File: src/rtl/s_axi_regfile.sv
// AXI4 single-beat slave register file: independent AW/W capture, byte-strobed commit,
// ID-tagged B/R responses, read-only slots backed by live status words.
module s_axi_regfile #(
  parameter int                  DATA_W    = 32,
  parameter int                  NUM_REGS  = 8,
  parameter int                  ID_W      = 4,
  parameter logic [NUM_REGS-1:0] RO_MASK   = '0,
  parameter logic [DATA_W-1:0]   RESET_VAL = '0
) (
  input  logic                       clk,
  input  logic                       areset,
  input  logic [ID_W-1:0]            awid_i,
  input  logic [31:0]                awaddr_i,
  input  logic                       awvalid_i,
  output logic                       awready_o,
  input  logic [DATA_W-1:0]          wdata_i,
  input  logic [DATA_W/8-1:0]        wstrb_i,
  input  logic                       wlast_i,
  input  logic                       wvalid_i,
  output logic                       wready_o,
  output logic [ID_W-1:0]            bid_o,
  output logic [1:0]                 bresp_o,
  output logic                       bvalid_o,
  input  logic                       bready_i,
  input  logic [ID_W-1:0]            arid_i,
  input  logic [31:0]                araddr_i,
  input  logic                       arvalid_i,
  output logic                       arready_o,
  output logic [ID_W-1:0]            rid_o,
  output logic [DATA_W-1:0]          rdata_o,
  output logic [1:0]                 rresp_o,
  output logic                       rlast_o,
  output logic                       rvalid_o,
  input  logic                       rready_i,
  output logic [NUM_REGS*DATA_W-1:0] regs_o,
  input  logic [NUM_REGS*DATA_W-1:0] status_i
);

  localparam int STRB_W = DATA_W / 8;
  localparam int LSB    = $clog2(STRB_W);
  localparam int IDX_W  = $clog2(NUM_REGS);
  localparam int NPOW   = 1 << IDX_W;
  localparam logic [1:0] OKAY   = 2'b00;
  localparam logic [1:0] SLVERR = 2'b10;

  logic [DATA_W-1:0] regs     [NUM_REGS];
  logic [DATA_W-1:0] status_w [NUM_REGS];
  logic [NPOW-1:0]   ro_ext;

  logic              has_addr, has_data;
  logic [31:0]       aw_addr;
  logic [ID_W-1:0]   aw_id;
  logic [DATA_W-1:0] w_data;
  logic [STRB_W-1:0] w_strb;

  logic [31:0]       widx_full, ridx_full;
  logic [IDX_W-1:0]  widx, ridx;
  logic              w_ok, r_in_range, r_ro, commit, ar_hs;
  logic              unused_ok;

  assign ro_ext    = NPOW'(RO_MASK);
  assign unused_ok = wlast_i;

  genvar gi;
  for (gi = 0; gi < NUM_REGS; gi++) begin : g_flat
    assign regs_o[gi*DATA_W +: DATA_W] = regs[gi];
    assign status_w[gi]                = status_i[gi*DATA_W +: DATA_W];
  end

  assign awready_o = !has_addr;
  assign wready_o  = !has_data;
  assign arready_o = !rvalid_o;
  assign rlast_o   = 1'b1;

  // Write target decode from the held address; RO slots reject writes
  assign widx_full = aw_addr >> LSB;
  assign widx      = widx_full[IDX_W-1:0];
  assign w_ok      = (widx_full < 32'(NUM_REGS)) ? !ro_ext[widx] : 1'b0;
  assign commit    = has_addr && has_data && !bvalid_o;

  assign ridx_full  = araddr_i >> LSB;
  assign ridx       = ridx_full[IDX_W-1:0];
  assign r_in_range = ridx_full < 32'(NUM_REGS);
  assign r_ro       = r_in_range ? ro_ext[ridx] : 1'b0;
  assign ar_hs      = arvalid_i && arready_o;

  always_ff @(posedge clk or posedge areset) begin
    if (areset) begin
      has_addr <= 1'b0;
      has_data <= 1'b0;
      aw_addr  <= '0;
      aw_id    <= '0;
      w_data   <= '0;
      w_strb   <= '0;
      bvalid_o <= 1'b0;
      bid_o    <= '0;
      bresp_o  <= OKAY;
      for (int i = 0; i < NUM_REGS; i++) regs[i] <= RESET_VAL;
    end else begin
      if (awvalid_i && !has_addr) begin
        has_addr <= 1'b1;
        aw_addr  <= awaddr_i;
        aw_id    <= awid_i;
      end
      if (wvalid_i && !has_data) begin
        has_data <= 1'b1;
        w_data   <= wdata_i;
        w_strb   <= wstrb_i;
      end
      if (bvalid_o && bready_i) bvalid_o <= 1'b0;
      // Commit only once the previous B has drained; flags are set so no capture collides
      if (commit) begin
        has_addr <= 1'b0;
        has_data <= 1'b0;
        bvalid_o <= 1'b1;
        bid_o    <= aw_id;
        bresp_o  <= w_ok ? OKAY : SLVERR;
        if (w_ok) begin
          for (int b = 0; b < STRB_W; b++)
            if (w_strb[b]) regs[widx][b*8 +: 8] <= w_data[b*8 +: 8];
        end
      end
    end
  end

  // Read path: data sampled at the AR handshake edge, so a same-edge commit is not visible
  always_ff @(posedge clk or posedge areset) begin
    if (areset) begin
      rvalid_o <= 1'b0;
      rid_o    <= '0;
      rdata_o  <= '0;
      rresp_o  <= OKAY;
    end else if (ar_hs) begin
      rvalid_o <= 1'b1;
      rid_o    <= arid_i;
      rresp_o  <= r_in_range ? OKAY : SLVERR;
      if (!r_in_range)  rdata_o <= '0;
      else if (r_ro)    rdata_o <= status_w[ridx];
      else              rdata_o <= regs[ridx];
    end else if (rvalid_o && rready_i) begin
      rvalid_o <= 1'b0;
    end
  end

endmodule

File: config.mk
export PLATFORM = ihp-sg13g2
export DESIGN_NAME = s_axi_regfile
export DESIGN_NICKNAME = d
export VERILOG_FILES = /design/src/rtl/s_axi_regfile.sv
export SDC_FILE = /design/constraint.sdc
export NUM_CORES = 1
export LEC_CHECK = 0
export BUFFER_PORTS_ARGS = -buffer_cell sg13g2_buf_2
export CORE_UTILIZATION = 40
export DETAILED_ROUTE_END_ITERATION = 12
export GPL_TIMING_DRIVEN = 1
export PLACE_DENSITY = 0.69
export SLEW_MARGIN = 20
export SYNTH_ARGS = -nofsm -noshare
export SYNTH_HDL_FRONTEND = slang
export SYNTH_SLANG_ARGS = --single-unit
File: constraint.sdc
create_clock -name clk -period 16.3 [get_ports clk]
set_clock_uncertainty 0.15 [all_clocks]
set_input_delay 1.63 -clock clk [delete_from_list [all_inputs] [get_ports clk]]
set_output_delay 1.63 -clock clk [all_outputs]
set_load 0.005 [all_outputs]
# Word-level counts from Yosys, hierarchy flattened
# Memory sizes are Yosys's and may differ from the RTL's.
# Index checks and enable logic that the tools add are counted.
# totals
register_bits,376
rom_bits,16
in_bits,372
out_inout_bits,306
word_cells,94
n_memories,2
# op_classes
magnitude_cmp,7
n_mux,44
bitwise,2
reduce_logical,18
# mem_list
memory,depth,width,rd,rd_ports_with_merged_regs,wr,line_no,rtl
(no name shown),8,1,1,0,0,84,assign r_ro = r_in_range ? ro_ext[ridx] : 1'b0;
(no name shown),8,1,1,0,0,78,assign w_ok = (widx_full < 32'(NUM_REGS)) ? !ro_ext[widx] : 1'b0;
# ops
op,n
256-bit two-way mux,10
256-bit bitwise mux,4
32-bit demux with 3-bit select,4
32-bit two-way mux,7
32-bit binary-select mux with 3-bit select,2
"30-bit by 4-bit < comparator with 1-bit output, second input constant",2
24-bit two-way mux,1
16-bit two-way mux,1
1-bit two-way mux,12
"4-bit greater-or-equal comparator, second input constant",2
1-bit logical AND,8
"3-bit by 4-bit < comparator with 1-bit output, second input constant",2
8-bit two-way mux,1
3-bit inverter with 4-bit output,2
2-bit nonzero test,4
1-bit logical NOT,5
"4-bit by 1-bit < comparator with 1-bit output, second input constant",1
2-bit two-way mux,2
2-bit AND reduction,1

# Longest topological paths before layout
# Gate-level depths: netlist (run 1).
# depth
depth_word,19
mapped_depth,8
mapped_depth_nobuf,4

# Worst setup path before layout (run 1)
# OpenSTA, ideal clock, no wires.
# synth_timing
path_type,in2reg
start,input port araddr_i[3]
end,register rdata_o[10]
setup_ns,0.126
arrival_time_ns,2.441
required_time_ns,16.024
slack_ns,13.583
path_stages,6
path_buffers,2
cell_sequence,buf_4 -> buf_2 -> mux4_1 -> nor2b_1 -> a21oi_1 -> o21ai_1
# synth_via
elab_chain_cells,6
elab_cells_between_ends,13
cone_classes,order compare: 1; mux: 10; bitwise: 1; memory: 1
# synth_rtl
element,line_no,rtl
"start, declared",26,"input logic [31:0] araddr_i,"
branches (longest 5 deep; another with 30-bit by 4-bit < comparator with 1-bit output),n/a,
32-bit two-way mux *,137,if (!r_in_range) rdata_o <= '0;
"end signal, assigned",138,else if (r_ro) rdata_o <= status_w[ridx];
"end signal, assigned",139,else rdata_o <= regs[ridx];
"end, declared",30,"output logic [DATA_W-1:0] rdata_o,"
# Every way passes the cells marked *. The select of a mux whose other input is x is not followed.
# A chain may end at the register's enable or synchronous reset.

# Worst setup path after layout (run 1)
# layout_timing
start,input port araddr_i[3]
end,register rdata_o[8]
# Same word-level chain as after synthesis.

==> results.md, run 1 <==
* CTS tree: built
* Max-fanout violation count at 0
* Worst slew pin tran at 0.880 ns
* Slew HR at 0.649
* WS Path Type: input port to flip-flop
* GRT overflow at 0
* Final setup fails at 0
* Gr usage total at 0.0941
* # rows at 72
* Peak VDD IR at 938 uV
* Power density cells at 65.6 nW/um2
* Most common cell in the netlist: dfrbpq_1
* Post-detailed-routing wire length at 71.8 mm
* Share of cells above drive strength 1 at 0.311
* H-tree depth at 3
* Reg clk slew, reported paths at 0.03 ns
* # IOs at 678
* Status: finished, final reports clean
* Dominant synthesized flop cell: dfrbpq_1
* DRC viols at 0
* Final HPWL DP at 55.5 mm
* Pleak at 2700 nW
* Fin crit period at 3.66 ns
* Number of routed nets with antenna violations at 0
* Die Width at 311 um
* Most area-consuming cells after synthesis: dfrbpq_1, mux2_1, mux4_1
* # diodes at 0
* Final hold violations at 0
* Maxcap violations at 0
* Synth warnings at 1
* Post-synth top area cell: dfrbpq_1
* Root buffer cell: buf_8
* Num Clock Sinks at 372
* Post-Syn Instances at 1107
* CTS Hold Buffers Added at 0
* Synth cell count leaders: dfrbpq_1, mux2_1, mux4_1
* Initial antenna violation count at 0
* Slew Limit Fails at 0
* CP Data Arrival Time at 3.71 ns
* PnR worst setup slack at 12.64 ns
* RSZ-0062 raised after global routing: no
* Port Buf Inserts at 413
* Largest net degree at the start of global routing at 9
* Final #Nets at 1988
* First-pass iteration count of the detailed router at 4
* Max clock buf depth at 3
* CP startpoint kind: input port
* Routed len/inst at 44.4 um
* Cells resized by post-CTS repair at 0
* TAP cells at 0
* Initial Util at 0.406
* Endpoint class of the critical path: flip-flop
* RD Place Congestion at 0.600
* Placed insts at 1558
* Total clock buffers created by CTS at 56
* Setup TNS at 0 ns
* Number of global-route vias before repair at 11748
* Global-route wire length before repair at 103 mm
* Synth Register Bits at 372
* Worst Hold Class: flip-flop to flip-flop
* Post-route core utilization at 0.483
* Via/cell ratio at 6.57
* Hold WS at 0.131 ns
* Fmax achieved at 273 MHz
* 1st-iter DRT viols at 468
* Share of the synthesized area in the top cell type at 0.597
* Fin cells at 1616
* Buffer count from post-CTS setup fixing at 0
* Final period util at 0.224
* Mean Syn Cell Area at 27.6 um2
* Worst skew pair latency at 0.33 ns
* DIE AREA at 96900 um2
* Register area share after synthesis at 0.597
* CP required at 16.35 ns
* Die H at 311 um
* CP Max Fanout at 8
* Area delta synth->final at 18.8%
* Dpl ws at 12.30 ns
* Core ar. at 75100 um2
* Mapped Area at 30500 um2
* Via count at 10615
* Synth unique cells at 27
## final timing paths
| path | cells past startpoint | start | end | slack [ns] |
|---|---|---|---|---|
| max | 9 | araddr_i[3] | rdata_o[8]$_DFFE_PP0P_ | 12.64 |
| min | 2 | rdata_o[7]$_DFFE_PP0P_ | rdata_o[7]$_DFFE_PP0P_ | 0.13 |
| max reg2reg | 7 | aw_addr[10]$_DFFE_PP0P_ | regs_o[21]$_DFFE_PP0P_ | 13.52 |
| min reg2reg | 2 | rdata_o[7]$_DFFE_PP0P_ | rdata_o[7]$_DFFE_PP0P_ | 0.13 |
| max in group asynchronous | 9 | areset | regs_o[186]$_DFFE_PP0P_ | 12.86 |
| min in group asynchronous | 3 | areset | regs_o[37]$_DFFE_PP0P_ | 1.66 |
## cell usage in the layout (no fill, tap or decap), types with 9 or more instances in the layout
cell type and count:
buf_2 413, buf_1 153, nor2b_1 37, nor4_2 32, buf_8 9, dfrbpq_1 372
nor4_1 10, buf_16 48, nand2_1 40, mux4_1 64, mux2_1 330, inv_1 12
o21ai_1 40, a21oi_1 33
## power by group
| part | total (mW) | switching, mW | internal, mW |
|---|---|---|---|
| registers | 1.41 | 0.0404 | 1.37 |
| logic | 0.245 | 0.132 | 0.113 |
| clock network | 0.727 | 0.258 | 0.467 |
## cells by family (layout without fill, tap and decap cells)
logic type | count (synthesis) | count (layout) | synth area share
AO/OA/AOI/OAI | 73 | 73 | 0.0217
buffers and inverters | 128 | 636 | 0.0516
flip-flops | 372 | 372 | 0.597
multiplexers | 394 | 394 | 0.276
other | 2 | 3 | 0.000475
AND/OR/NAND/NOR | 138 | 138 | 0.0535
## flip-flops by register name, summed over array words and instances, names as in the netlist
| name | cells |
|---|---|
| aw_addr | 30 |
| aw_id | 4 |
| bid_o | 4 |
| bresp_o | 1 |
| bvalid_o | 1 |
| has_addr | 1 |
| has_data | 1 |
| rdata_o | 32 |
| regs_o | 256 |
| rid_o | 4 |
| rresp_o | 1 |
| rvalid_o | 1 |
| w_data | 32 |
| w_strb | 4 |
## critical path, stage by stage
cell     delay, ns
buf_2         0.15
buf_1         0.29
buf_1         0.34
buf_1         0.34
buf_1         0.36
mux4_1        0.32
nor2b_1       0.08
a21oi_1       0.11
o21ai_1       0.07
## layout make-up
| type | instances | area [um2] |
|---|---|---|
| Sequential cell | 372 | 18200 |
| Inverter | 12 | 65.3 |
| Multi-Input combinational cell | 605 | 10700 |
| Clock buffer | 57 | 2390 |
| Tie cell | 3 | 21.8 |
| Fill cell | 4032 | 38800 |
| Timing Repair Buffer | 566 | 4860 |
| Clock inverter | 1 | 10.9 |
## per-stage QoR
step,instance area [um2],power [mW]
finish,36300,2.38
global route,36300,2.45
CTS,36300,2.39
detailed placement,33900,1.66
global placement,33900,1.66
floorplan,30500,1.60
## metal layers
metal | track usage | routed length, um | vias up
Metal1 | - | - | 5392
Metal2 | 0.213 | 36100 | 5113
Metal3 | 0.167 | 35100 | 108
Metal4 | 0.000393 | 656 | 2
Metal5 | 0 | 0 | -
(Power assumes the default switching activity.)
==> inputs of run 2 (changes only) <==
PLACE_DENSITY = 0.72   (was 0.69)
clock period = 3.1 ns   (was 16.3 ns; I/O delays follow)
==> results.md, run 2 (synthesis gave the netlist of run 1 again) <==
* CP startpoint kind: flip-flop
* Core ar. at 75100 um2
* Sw Ratio at 0.184
* Final setup fails at 0
* Reg2reg end: regs_o[64]$_DFFE_PP0P_
* CTS tree: built
* Worst slew pin tran at 0.541 ns
* Power density cells at 333 nW/um2
* # diodes at 0
* Sequential power share at 0.588
* Worst skew pair latency at 0.35 ns
* Die Width at 311 um
* DRC viols at 0
* Placed insts at 1600
* Initial Util at 0.406
* Via/cell ratio at 6.52
* Post-detailed-routing wire length at 75.1 mm
* Share of cells above drive strength 1 at 0.299
* Number of routed nets with antenna violations at 0
* Buffer count from post-CTS setup fixing at 0
* Global-route wire length before repair at 108 mm
* Hold WS at 0.0287 ns
* Sw power at 2.31 mW
* DIE AREA at 96900 um2
* Maxcap violations at 0
* Comb pwr share at 0.107
* Final period util at 0.718
* Cells resized by post-CTS repair at 0
* Endpoint class of the critical path: flip-flop
* Die H at 311 um
* Final #Nets at 2103
* Via count at 11286
* R2R Setup Slk at 0.87 ns
* Internal power at 10.3 mW
* Max clock buf depth at 3
* Worst Reg-to-Reg Cells at 6
* 1st-iter DRT viols at 538
* Max reg flops at 256
* Critical Path Source: aw_addr[11]$_DFFE_PP0P_
* Fin crit period at 2.23 ns
* Slew HR at 0.784
* Fin cells at 1731
* Commonest non-fill, non-tap cell in the layout: buf_2
* CP required at 3.16 ns
* Most frequent cells in the layout: buf_2, dfrbpq_1, mux2_1
* CP Max Fanout at 8
* Post-placement cell area at 34200 um2
* Peak VDD IR at 4410 uV
* Reg clk slew, reported paths at 0.03 ns
* Fmax achieved at 449 MHz
* # fillers at 3909
* Final instance area at 37800 um2
* Largest net degree at the start of global routing at 9
* Pleak at 2640 nW
* Pwr Total at 12.6 mW
* RD Place Congestion at 0.601
* Reg2reg start: aw_addr[11]$_DFFE_PP0P_
* GRT overflow at 0
* TAP cells at 0
* Routed len/inst at 43.4 um
* First-pass iteration count of the detailed router at 4
* Num Clock Sinks at 372
* Root buffer cell: buf_8
* Area delta synth->final at 23.8%
* Total clock buffers created by CTS at 56
* CP Data Arrival Time at 2.29 ns
* Final hold violations at 0
* CP endpoint: regs_o[64]$_DFFE_PP0P_
* Slew Limit Fails at 0
* Status: finished, final reports clean
* Final HPWL DP at 56.9 mm
* RSZ-0062 raised after global routing: no
* Port Buf Inserts at 413
* Max-fanout violation count at 0
* Number of global-route vias before repair at 12249
* # IOs at 678
* Worst Hold Class: input port to flip-flop
* Setup TNS at 0 ns
* Gr usage total at 0.0988
* H-tree depth at 3
* WS Path Type: flip-flop to flip-flop
* Clock power share at 0.305
* # rows at 72
* Initial antenna violation count at 0
[run 2: how the worst min path moves through the flow]
stage                            start                 endpoint  slack [ns]  cells after the start
2_1_floorplan  rdata_o[28]$_DFFE_PP0P_  rdata_o[28]$_DFFE_PP0P_        0.12                      2
3_3_place_gp   rdata_o[22]$_DFFE_PP0P_  rdata_o[22]$_DFFE_PP0P_        0.12                      2
3_5_place_dp   rdata_o[24]$_DFFE_PP0P_  rdata_o[24]$_DFFE_PP0P_        0.13                      2
4_1_cts                    wdata_i[23]   w_data[23]$_DFFE_PP0P_       0.002                      2
5_1_grt                    wdata_i[22]   w_data[22]$_DFFE_PP0P_     0.00008                      2
6_report                    wstrb_i[2]    w_strb[2]$_DFFE_PP0P_        0.03                      3
[run 2: layout make-up]
type / instances / area (um2) / share of cell area
Clock buffer: 57 / 2390 / 0.0632
Clock inverter: 1 / 10.9 / 0.000288
Inverter: 12 / 70.8 / 0.00187
Multi-Input combinational cell: 605 / 10700 / 0.284
Sequential cell: 372 / 18200 / 0.482
Tie cell: 3 / 21.8 / 0.000576
Timing Repair Buffer: 681 / 6380 / 0.169
[run 2: layer usage]
metal / track usage / vias up / wire length [um]
Metal1: - / 5646 / -
Metal2: 0.234 / 5490 / 38600
Metal3: 0.167 / 150 / 35400
Metal4: 0.000917 / 0 / 1080
Metal5: 0 / - / 0
[run 2: worst max-delay path: stages, from the launching register on]
cell	delay (ns)
dfrbpq_1	0.18
nor4_1	0.19
nand4_1	0.50
buf_1	0.30
nor4_2	0.16
buf_1	0.37
mux2_1	0.24
[run 2: timing repair]
action                                  CTS  global route
endpoints found under the setup margin    0             0
hold buffers                             69             4
hold endpoints to repair                 69             4
[run 2: power by group through the flow]
| stage | logic, mW | clock network, mW | registers [mW] |
|---|---|---|---|
| 6_report | 1.35 | 3.85 | 7.41 |
| 5_1_grt | 1.47 | 4.04 | 7.45 |
| 4_1_cts | 1.34 | 3.87 | 7.41 |
| 3_5_place_dp | 1.28 | 0 | 7.46 |
| 3_3_place_gp | 1.25 | 0 | 7.44 |
| 2_1_floorplan | 0.967 | 0 | 7.35 |
[run 2: metrics by stage]
step | utilization | setup WS, ns
2_1_floorplan | - | 0.822
3_3_place_gp | 0.456 | 0.821
3_5_place_dp | 0.456 | 0.817
4_1_cts | 0.503 | 0.813
5_1_grt | 0.503 | 0.719
6_report | 0.503 | 0.873
==> inputs of run 3 (changes only) <==
clock period = 1.9 ns   (was 3.1 ns; I/O delays follow)
==> results.md, run 3 (synthesis gave the netlist of run 1 again) <==
* Worst skew pair latency at 0.34 ns
* TAP cells at 0
* Cells resized by post-CTS repair at 0
* Power density cells at 533 nW/um2
* Root buffer cell: buf_8
* Final hold violations at 0
* Final #Nets at 2132
* Max-fanout violation count at 0
* Area of the multi-input gates at 10700 um2
* Placed insts at 1624
* Global-route wire length before repair at 108 mm
* RD Place Congestion at 0.594
* Register area at 18200 um2
* PnR worst setup slack at 0.124 ns
* Worst slew pin tran at 0.404 ns
* # IOs at 678
* CP Max Fanout at 8
* DIE AREA at 96900 um2
* Final instance area at 38700 um2
* Hold WS at 0.0639 ns
* Slew HR at 0.839
* CTS tree: built
* Slowest Stage Delay on Critical Path at 0.36 ns
* CP required at 1.97 ns
* Area delta synth->final at 26.7%
* Endpoint class of the critical path: flip-flop
* Dpl ws at 0.0912 ns
* DRC viols at 0
* Fin crit period at 1.78 ns
* 1st-iter DRT viols at 582
* Crit-path most repeated cell: or4_1
* Final HPWL DP at 57.4 mm
* Gr usage total at 0.0990
* Initial antenna violation count at 0
* Max clock buf depth at 3
* Slew Limit Fails at 0
* Max reg flops at 256
* # rows at 72
* Worst Hold Class: input port to async pin
* Num Clock Sinks at 372
* # fillers at 3844
* Number of global-route vias before repair at 12135
* Buf/Inv on CP at 2
* Post-route core utilization at 0.515
* GRT overflow at 0
* Number of routed nets with antenna violations at 0
* Reg clk slew, reported paths at 0.03 ns
* RSZ-0062 raised after global routing: no
* Final setup fails at 0
* Commonest non-fill, non-tap cell in the layout: buf_2
* Via count at 11322
* WS Path Type: flip-flop to flip-flop
* Pleak at 2610 nW
* Routed len/inst at 42.9 um
* Port Buf Inserts at 413
* Die Width at 311 um
* Critical path cell sequence: or4_1 -> or4_1 -> buf_1 -> nor4_2 -> buf_8 -> mux2_1
* # diodes at 0
* Fmax achieved at 563 MHz
* First-pass iteration count of the detailed router at 4
* Peak VDD IR at 5610 uV
* Final period util at 0.935
* Total clock buffers created by CTS at 56
* Most frequent cells in the layout: buf_2, dfrbpq_1, mux2_1
* Largest net degree at the start of global routing at 9
* Fin cells at 1760
* Post-detailed-routing wire length at 75.5 mm
* Critical path's top delay family: simple AND/OR/NAND/NOR gates
* Status: finished, final reports clean
* H-tree depth at 3
* Maxcap violations at 0
* Pwr Total at 20.6 mW
* Core ar. at 75100 um2
* Share of cells above drive strength 1 at 0.324
* Post-placement cell area at 35000 um2
* CP startpoint kind: flip-flop
* Die H at 311 um
* CP Data Arrival Time at 1.84 ns
* Setup TNS at 0 ns
* Slowest cell on crit path: or4_1
* Initial Util at 0.406
* Via/cell ratio at 6.43
run 3: path summary, 6_finish.rpt:
kind                            cells after the start               startpoint                 endpoint  slack, ns
worst max register to register                      6   aw_addr[5]$_DFFE_PP0P_   regs_o[85]$_DFFE_PP0P_       0.12
worst min-delay path                                3                   areset   regs_o[49]$_DFFE_PP0P_       0.06
min in group clk                                    4              araddr_i[2]   rdata_o[6]$_DFFE_PP0P_       0.07
worst min register to register                      2  rdata_o[27]$_DFFE_PP0P_  rdata_o[27]$_DFFE_PP0P_       0.13
worst max-delay path                                6   aw_addr[5]$_DFFE_PP0P_   regs_o[85]$_DFFE_PP0P_       0.12
max in group asynchronous                           5                   areset  aw_addr[18]$_DFFE_PP0P_       0.99
run 3: tightest hold or removal path: stages:
cell,delay (ns)
buf_2,0.09
inv_8,0.06
buf_8,0.11
run 3: power breakdown:
part | switching, mW | internal, mW
clock network | 2.23 | 4.00
registers | 0.376 | 11.7
logic | 1.16 | 1.09
total | 3.77 | 16.8
run 3: cell type report:
type | instances | area share
multi-input cells | 605 | 0.277
flip-flops and latches | 372 | 0.471
clock inverters | 1 | 0.000281
repair buffers | 710 | 0.187
inverters | 12 | 0.00202
tie cells | 3 | 0.000563
clock buffers | 57 | 0.0618
run 3: what timing repair did:
item | 4_1_cts | 5_1_grt
setup endpoints to repair | 0 | 0
endpoints found under the hold margin | 78 | 0
hold buffers | 78 | 0
setup buffers | 0 | 0
run 3: metal layers:
layer   vias up  wire, um  part of all wire  global-route usage
Metal1     5691         -                 -                   -
Metal2     5446     38500              0.51               0.234
Metal3      181     35600              0.47               0.167
Metal4        4      1330             0.018            0.000699
Metal5        -        14           0.00019                   0
